--- src/rtl/tanh_input_unpacker.sv ---
// Tanh input unpacker: takes packed LANES-wide words from the memory read
// stream and serializes them into one element per cycle for the Tanh stage.
// It emits exactly num_elems elements, flags the last one and pulses done
// at the end of the job.
//
//   state | meaning
//   ------+---------------------------------------------------------------
//   IDLE  | waiting for start; no words accepted, no elements presented
//   RUN   | job active; accepting words and emitting elements in order
module tanh_input_unpacker #(
  parameter int LANES  = 4,
  parameter int DATA_W = 32,
  parameter int CNT_W  = 24
) (
  input  logic                      clk,
  input  logic                      rst_n,
  input  logic                      start,
  input  logic [CNT_W-1:0]          num_elems,
  output logic                      busy,
  output logic                      done,
  input  logic                      in_valid,
  output logic                      in_ready,
  input  logic [LANES*DATA_W-1:0]   in_data,
  output logic                      out_valid,
  input  logic                      out_ready,
  output logic [DATA_W-1:0]         out_data,
  output logic                      out_last,
  output logic [CNT_W-1:0]          out_index
);

  localparam int             LG        = $clog2(LANES);
  localparam logic [LG-1:0]  LAST_LANE = LG'(LANES - 1);

  typedef enum logic {S_IDLE, S_RUN} state_t;

  state_t                        state_q;
  logic [CNT_W-1:0]              num_q;
  logic [CNT_W-1:0]              words_tot_q;
  logic [CNT_W-1:0]              words_taken_q;
  logic [CNT_W-1:0]              index_q;
  logic [LANES-1:0][DATA_W-1:0]  buf_q;
  logic                          buf_valid_q;
  logic [LG-1:0]                 lane_q;
  logic                          done_q;

  logic [CNT_W:0]                num_round;
  logic [CNT_W-1:0]              words_tot_d;
  logic                          out_fire;
  logic                          is_last_elem;
  logic                          word_release;
  logic                          in_fire;

  // Word count for the job, ceil(num_elems / LANES); one extra bit so the
  // rounding add cannot overflow at the maximum element count.
  assign num_round   = {1'b0, num_elems} + (CNT_W + 1)'(LANES - 1);
  assign words_tot_d = CNT_W'(num_round >> LG);

  // The buffered word is released after its last used lane: lane LANES-1 of
  // a full word, or the final element of the job inside a partial word.
  assign out_fire     = buf_valid_q && out_ready;
  assign is_last_elem = (index_q == num_q - 1'b1);
  assign word_release = out_fire && ((lane_q == LAST_LANE) || is_last_elem);

  // Refill in the same cycle the buffer drains so a full-rate stream never
  // bubbles; this is why in_ready depends combinationally on out_ready.
  assign in_ready = (state_q == S_RUN) && (words_taken_q < words_tot_q) &&
                    (!buf_valid_q || word_release);
  assign in_fire  = in_valid && in_ready;

  assign busy      = (state_q == S_RUN);
  assign done      = done_q;
  assign out_valid = buf_valid_q;
  assign out_data  = buf_q[lane_q];
  assign out_index = index_q;
  assign out_last  = buf_valid_q && is_last_elem;

  // Job sequencing, word buffering and element index tracking.
  always_ff @(posedge clk) begin
    if (!rst_n) begin
      state_q       <= S_IDLE;
      num_q         <= '0;
      words_tot_q   <= '0;
      words_taken_q <= '0;
      index_q       <= '0;
      buf_q         <= '0;
      buf_valid_q   <= 1'b0;
      lane_q        <= '0;
      done_q        <= 1'b0;
    end else begin
      done_q <= 1'b0;
      case (state_q)
        S_IDLE: begin
          if (start) begin
            if (num_elems == '0) begin
              done_q <= 1'b1;
            end else begin
              state_q       <= S_RUN;
              num_q         <= num_elems;
              words_tot_q   <= words_tot_d;
              words_taken_q <= '0;
              index_q       <= '0;
              lane_q        <= '0;
              buf_valid_q   <= 1'b0;
            end
          end
        end
        S_RUN: begin
          if (out_fire) begin
            index_q <= index_q + 1'b1;
            if (is_last_elem) begin
              state_q <= S_IDLE;
              done_q  <= 1'b1;
            end
          end
          if (in_fire) begin
            buf_q         <= in_data;
            buf_valid_q   <= 1'b1;
            lane_q        <= '0;
            words_taken_q <= words_taken_q + 1'b1;
          end else if (word_release) begin
            buf_valid_q <= 1'b0;
          end else if (out_fire) begin
            lane_q <= lane_q + 1'b1;
          end
        end
        default: state_q <= S_IDLE;
      endcase
    end
  end

endmodule
--- config.mk ---
export PLATFORM = asap7
export DESIGN_NAME = tanh_input_unpacker
export DESIGN_NICKNAME = d
export VERILOG_FILES = /design/src/rtl/tanh_input_unpacker.sv
export SDC_FILE = /design/constraint.sdc
export NUM_CORES = 1
export LEC_CHECK = 0
export BUFFER_PORTS_ARGS = -buffer_cell BUFx2_ASAP7_75t_R
export CAP_MARGIN = 30
export CORE_ASPECT_RATIO = 1.2
export CORE_UTILIZATION = 45
export CORNER = BC
export CTS_CLUSTER_SIZE = 20
export DETAILED_ROUTE_END_ITERATION = 8
export GPL_ROUTABILITY_DRIVEN = 0
export HOLD_SLACK_MARGIN = 2.0
export PLACE_DENSITY = 0.7
export SKIP_CTS_REPAIR_TIMING = 1
export SLEW_MARGIN = 15
export SYNTH_ARGS = -nofsm -noshare
export SYNTH_HDL_FRONTEND = slang
export SYNTH_SLANG_ARGS = --single-unit
--- constraint.sdc ---
# times in ps, capacitances in fF
create_clock -name clk -period 350 [get_ports clk]
set_clock_uncertainty 10 [all_clocks]
set_input_delay 70 -clock clk [delete_from_list [all_inputs] [get_ports clk]]
set_output_delay 70 -clock clk [all_outputs]
set_load 1 [all_outputs]
; Word-level counts from Yosys, hierarchy flattened
; Cells that the tools add are included.
[totals]
ff_bits = 228
inputBits = 157
out_inout_bits = 61
wordCells = 75
[classes]
addsub = 5
magnitude_cmp = 2
n_eq_ne = 9
muxes = 29
n_bitwise = 2
reduce_logical = 16
[op_table]
columns = cell, n
row1 = two-way mux 24 bit, 4
row2 = case mux 24 bit (2 select lines), 2
row3 = binary-select mux 32 bit (select 2 bit), 1
row4 = "adder 24 x 1 -> 24 bit, second input constant", 2
row5 = two-way mux 32 bit, 1
row6 = "adder 24 x 2 -> 25 bit, second input constant", 1
row7 = equality test 24 bit, 1
row8 = logical NOT 24 bit, 1
row9 = less-than comparator 24 x 23 -> 1 bit, 1
row10 = "subtractor 24 x 1 -> 24 bit, second input constant", 1
row11 = two-way mux 1 bit, 12
row12 = AND reduction 3 bit, 4
row13 = two-way mux 2 bit, 5
row14 = logical AND 1 bit, 6
row15 = "inequality test 3 x 1 -> 1 bit, second input constant", 2
row16 = case mux 1 bit (2 select lines), 3
row17 = "inequality test 2 x 1 -> 1 bit, second input constant", 2
row18 = "inequality test 2 bit, second input constant", 2
row19 = case mux 2 bit (2 select lines), 1
row20 = AND reduction 4 bit, 1
row21 = "less-than comparator 2 x 3 -> 1 bit, second input constant", 1
row22 = "inequality test 3 x 2 -> 1 bit, second input constant", 1
row23 = "adder 2 x 1 -> 2 bit, second input constant", 1
row24 = "equality test 2 bit, second input constant", 1
row25 = other kinds (4), 6

; Logic depth before layout (Yosys ltp)
[logic_depth]
word_depth = 9
ltp_mapped = 14
ltp_nobuf = 10

; Worst setup path before layout
; No wires, ideal clock.
[synth_timing]
kind = input -> register
from = input port num_elems[2]
to = register words_tot_q[21]
setup_ps = 15.2
arrival_time_ps = 348.4
required_ps = 324.8
setup_slack_ps = -23.6
cell_stages = 10
path_buffers = 0
path_cell_list = OA21x2 AND5x1 AND5x1 AND3x1 AND3x1 AND4x1 AND4x1 AND3x1 XOR2x2 OA211x2
[synth_via]
elab_chain_cells = 3
word_cells_on_any_way = 4
cone_classes = add/sub (1) / bitwise (1) / reduce/logical (2)
[synth_lines]
columns = element, line_no
row1 = start: declaration, 18  ; input logic [CNT_W-1:0] num_elems,
row2 = branches (longest 3 deep; another with adder 24 x 2 -> 25 bit), n/a
row3 = end signal: assignment, 99  ; words_tot_q <= words_tot_d;
row4 = end: declaration, 38  ; logic [CNT_W-1:0] words_tot_q;
; Parallel ways; which one is timed is not known.
; A chain may end at the register's enable or synchronous reset.

; Worst setup path in the final report
[layout_timing]
from = register num_q[0]
to = output port in_ready
[layout_via]
elab_chain_cells = 6
[layout_lines]
columns = element, line_no
row1 = start: declaration, 37  ; logic [CNT_W-1:0] num_q;
row2 = start signal: assignment, 98  ; num_q <= num_elems;
row3 = subtractor 24 x 1 -> 24 bit, 61  ; assign is_last_elem = (index_q == num_q - 1'b1);
row4 = equality test 24 bit, 61
row5 = logical OR 1 bit, 62  ; assign word_release = out_fire && ((lane_q == LAST_LANE) || is_last_elem);
row6 = logical AND 1 bit, 62
row7 = logical OR 1 bit, 67  ; (!buf_valid_q || word_release);
row8 = logical AND 1 bit, 66  ; assign in_ready = (state_q == S_RUN) && (words_taken_q < words_tot_q) &&
row9 = end: declaration, 22  ; output logic in_ready,
; No other way between the ends.

==> impl_metrics.csv <==
group,metric,value,unit
run_status,status,"finished with violations",
run_status,violations,"setup timing",
final_layout,final_util,54.9,%
final_layout,regArea,66.5,sq um
route,drt_iter0_drc,301,
sta,finalHoldViolations,0,
final_layout,multi_input_area,100,sq um
setup_path,timing.rr.start,"num_q[0]$_SDFFE_PN0P_",
final_layout,drive_above_1_share,49.7,%
route,via_per_inst,7.62,
final_layout,layout_common_cells,"OA211x2, DFFHQNx1, BUFx2, INVx1, NAND2x1",
setup_path,reg2reg_to,"buf_q[84]$_SDFFE_PN0P_",
sta,min_period_over_period,115,%
setup_path,cp.required,270,ps
synthesis,netlist.area_leader.share,37.4,%
setup_path,critPathCaptureType,"output port",
sta,min_period,401,ps
floorplan,rows,80,
clocking,numCtsBuffers,15,
clocking,cts_tree,"done",
hold_path,hp-start,"in_data[72]",
setup_path,r2r_slack,-21,ps
floorplan,ios,218,
route,via_count,13800,
clocking,clk_pin_slew_worst_paths,17,ps
sta,max_slew_margin,52.3,%
route,drtPass1Iterations,4,
placed_design,dp_hpwl,3000,um
final_layout,areaGrowthSynthToFinish,20.7,%
synthesis,yosysSeqAreaShare,37.4,%
synthesis,syn_area,178,sq um
sta,setup_tns,-975,ps
final_layout,finalNetCount,1800,
setup_path,arrival,321,ps
floorplan,start_util,45.5,%
synthesis,syn-num-nets,1532,
hold_path,holdPathEnd,"buf_q[72]$_SDFFE_PN0P_",
synthesis,ys_async_sr_fraction,0,%
setup_path,crit_type,"reg2out",
hold_path,hold_path_class,"in2reg",
grt,overflow,0,
route,drt-total-wl,4300,um
floorplan,dieArea,479,sq um
floorplan,core_area,391,sq um
sta,holdWs,15.0,ps
route,drc,0,
sta,drv_slew,0,
synthesis,synth.area.top_cells,"DFFHQNx1, OA211x2, NAND2x1",
final_layout,nFillCells,1957,
placed_design,place_area,200,sq um
pwr,p_leak,152,nW
placed_design,dp_slack,-2.66,ps
synthesis,synthDistinctLibCells,47,
final_layout,mostFrequentLayoutCell,"OA211x2",
clocking,insertion_delay,64,ps
floorplan,die_h,23.8,um
setup_path,cp_max_fo,6,
sta,rsz0062_at_grt,"true",
pwr,p_per_area,10800,mW/mm^2
pwr,peakVddDrop,0.00504,V
grt,grt_usage,9.92,%
clocking,cts_sinks,228,
sta,timing.final.ws_setup,-51.2,ps
run,maxCapViolCount,0,
setup_path,start_kind,"flop",
sta,finalSetupViolations,96,
route,ant_nets,0,
route,wl_per_cell,2.38,um
floorplan,die_width,20.1,um
sta,fmax,2.49,GHz
grt,grt_pass1_wl,6260,um
setup_path,r2r_cells,16,
hold_path,holdPathStages,2,
clocking,clockBufferDepth,3,
synthesis,yosysWarnings,1,
clocking,root_buffer,"BUFx8",
clocking,htreeDepth,1,
final_layout,finalInstanceArea,215,sq um
grt,grt_max_degree,89,
synthesis,syn_avg_cell_area,0.129,sq um
sta,tightest_slew,153,ps
synthesis,synth_top_area_cell,"DFFHQNx1",
final_layout,insertedDiodeCount,0,
synthesis,synth_seq_cells,228,
grt,grt_pass1_vias,12300,
synthesis,syn_inst,1375,
synthesis,synth_ff_type,"DFFHQNx1",
placed_design,io_buffers,217,
==> critical path, cell delays in order, from the launching register on <==
cell	delay, ps
DFFHQNx1	40
AND4x2	35
BUFx6f	17
AND4x1	21
XOR2x2	24
AND4x1	20
AND5x1	32
AO21x2	18
AO21x2	19
AND2x4	17
BUFx6f	12
==> area by class of cell <==
type / instances / share of cell area [%]
Timing Repair Buffer: 357 / 15.1
Sequential cell: 228 / 31.0
Tap cell: 160 / 2.17
Multi-Input combinational cell: 912 / 46.6
Clock inverter: 1 / 0.150
Clock buffer: 21 / 2.24
Inverter: 129 / 2.63
==> how the worst max path moves through the flow <==
| stage | start | to | slack (ps) |
|---|---|---|---|
| 2_1_floorplan | num_elems[2] | words_tot_q[21]$_SDFFE_PN0P_ | 0.2 |
| 3_3_place_gp | num_q[10]$_SDFFE_PN0P_ | in_ready | -1 |
| 3_5_place_dp | num_q[10]$_SDFFE_PN0P_ | in_ready | -3 |
| 4_1_cts | num_q[1]$_SDFFE_PN0P_ | in_ready | -72 |
| 5_1_grt | num_q[0]$_SDFFE_PN0P_ | in_ready | -63 |
| 6_report | num_q[0]$_SDFFE_PN0P_ | in_ready | -51 |
==> metal layers <==
layer | vias up | wire length, um | GRT usage [%]
M1 | 5342 | - | -
M2 | 7524 | 1630 | 23.2
M3 | 797 | 2100 | 20.3
M4 | 118 | 430 | 2.48
M5 | 0 | 146 | 2.32
M6 | 0 | 0 | 0
M7 | - | 0 | 0
==> synthesized netlist by cell type (2+ instances only) <==
cell	number
AND2x2	31
AND3x1	50
AND4x1	20
AND5x1	9
AND5x2	3
AO21x1	83
AO21x2	2
AO22x1	4
AO31x2	2
AOI211x1	2
AOI21x1	7
AOI22x1	2
BUFx2	85
BUFx3	9
BUFx4f	5
BUFx6f	6
DFFHQNx1	228
INVx1	129
MAJx2	4
NAND2x1	154
NAND3x1	2
NOR2x1	47
NOR3x1	2
OA211x2	226
OA21x2	17
OA222x2	3
OAI21x1	27
OAI22x1	6
OR2x2	16
OR3x1	89
OR3x2	2
OR3x4	2
OR4x1	13
OR4x2	3
OR5x1	3
XNOR2x2	45
XOR2x2	27
==> through the flow <==
step,power [mW],cells
3_5_place_dp,1.56,1744
3_3_place_gp,1.56,1744
4_1_cts,2.27,1766
6_report,2.32,1808
2_1_floorplan,1.45,1375
5_1_grt,2.37,1808
==> registers in the layout, summed over array words and instances, names as in the netlist <==
name	flops
num_q	24
out_valid	1
done	1
out_index	24
buf_q	128
words_tot_q	23
lane_q	2
busy	1
words_taken_q	24
==> where the power goes <==
| part | internal (mW) | total (mW) | leakage, nW | switching (mW) |
|---|---|---|---|---|
| Clock | 0.376 | 0.728 | 4.77 | 0.352 |
| Sequential | 1.06 | 1.11 | 37.3 | 0.0462 |
| Combinational | 0.276 | 0.484 | 110 | 0.208 |
==> cell families after synthesis <==
kind of cell               count (synthesis)  share of synthesized area (%)
AOI/OAI and AO/OA                        386                           24.4
buffers and inverters                    235                           8.07
and+or+nand+nor                          449                           23.2
xor gates and xnor gates                  73                           6.59
DFF                                      228                           37.4
adders and majority gates                  4                          0.295
Note: power is estimated with default switching activity, not from simulation.
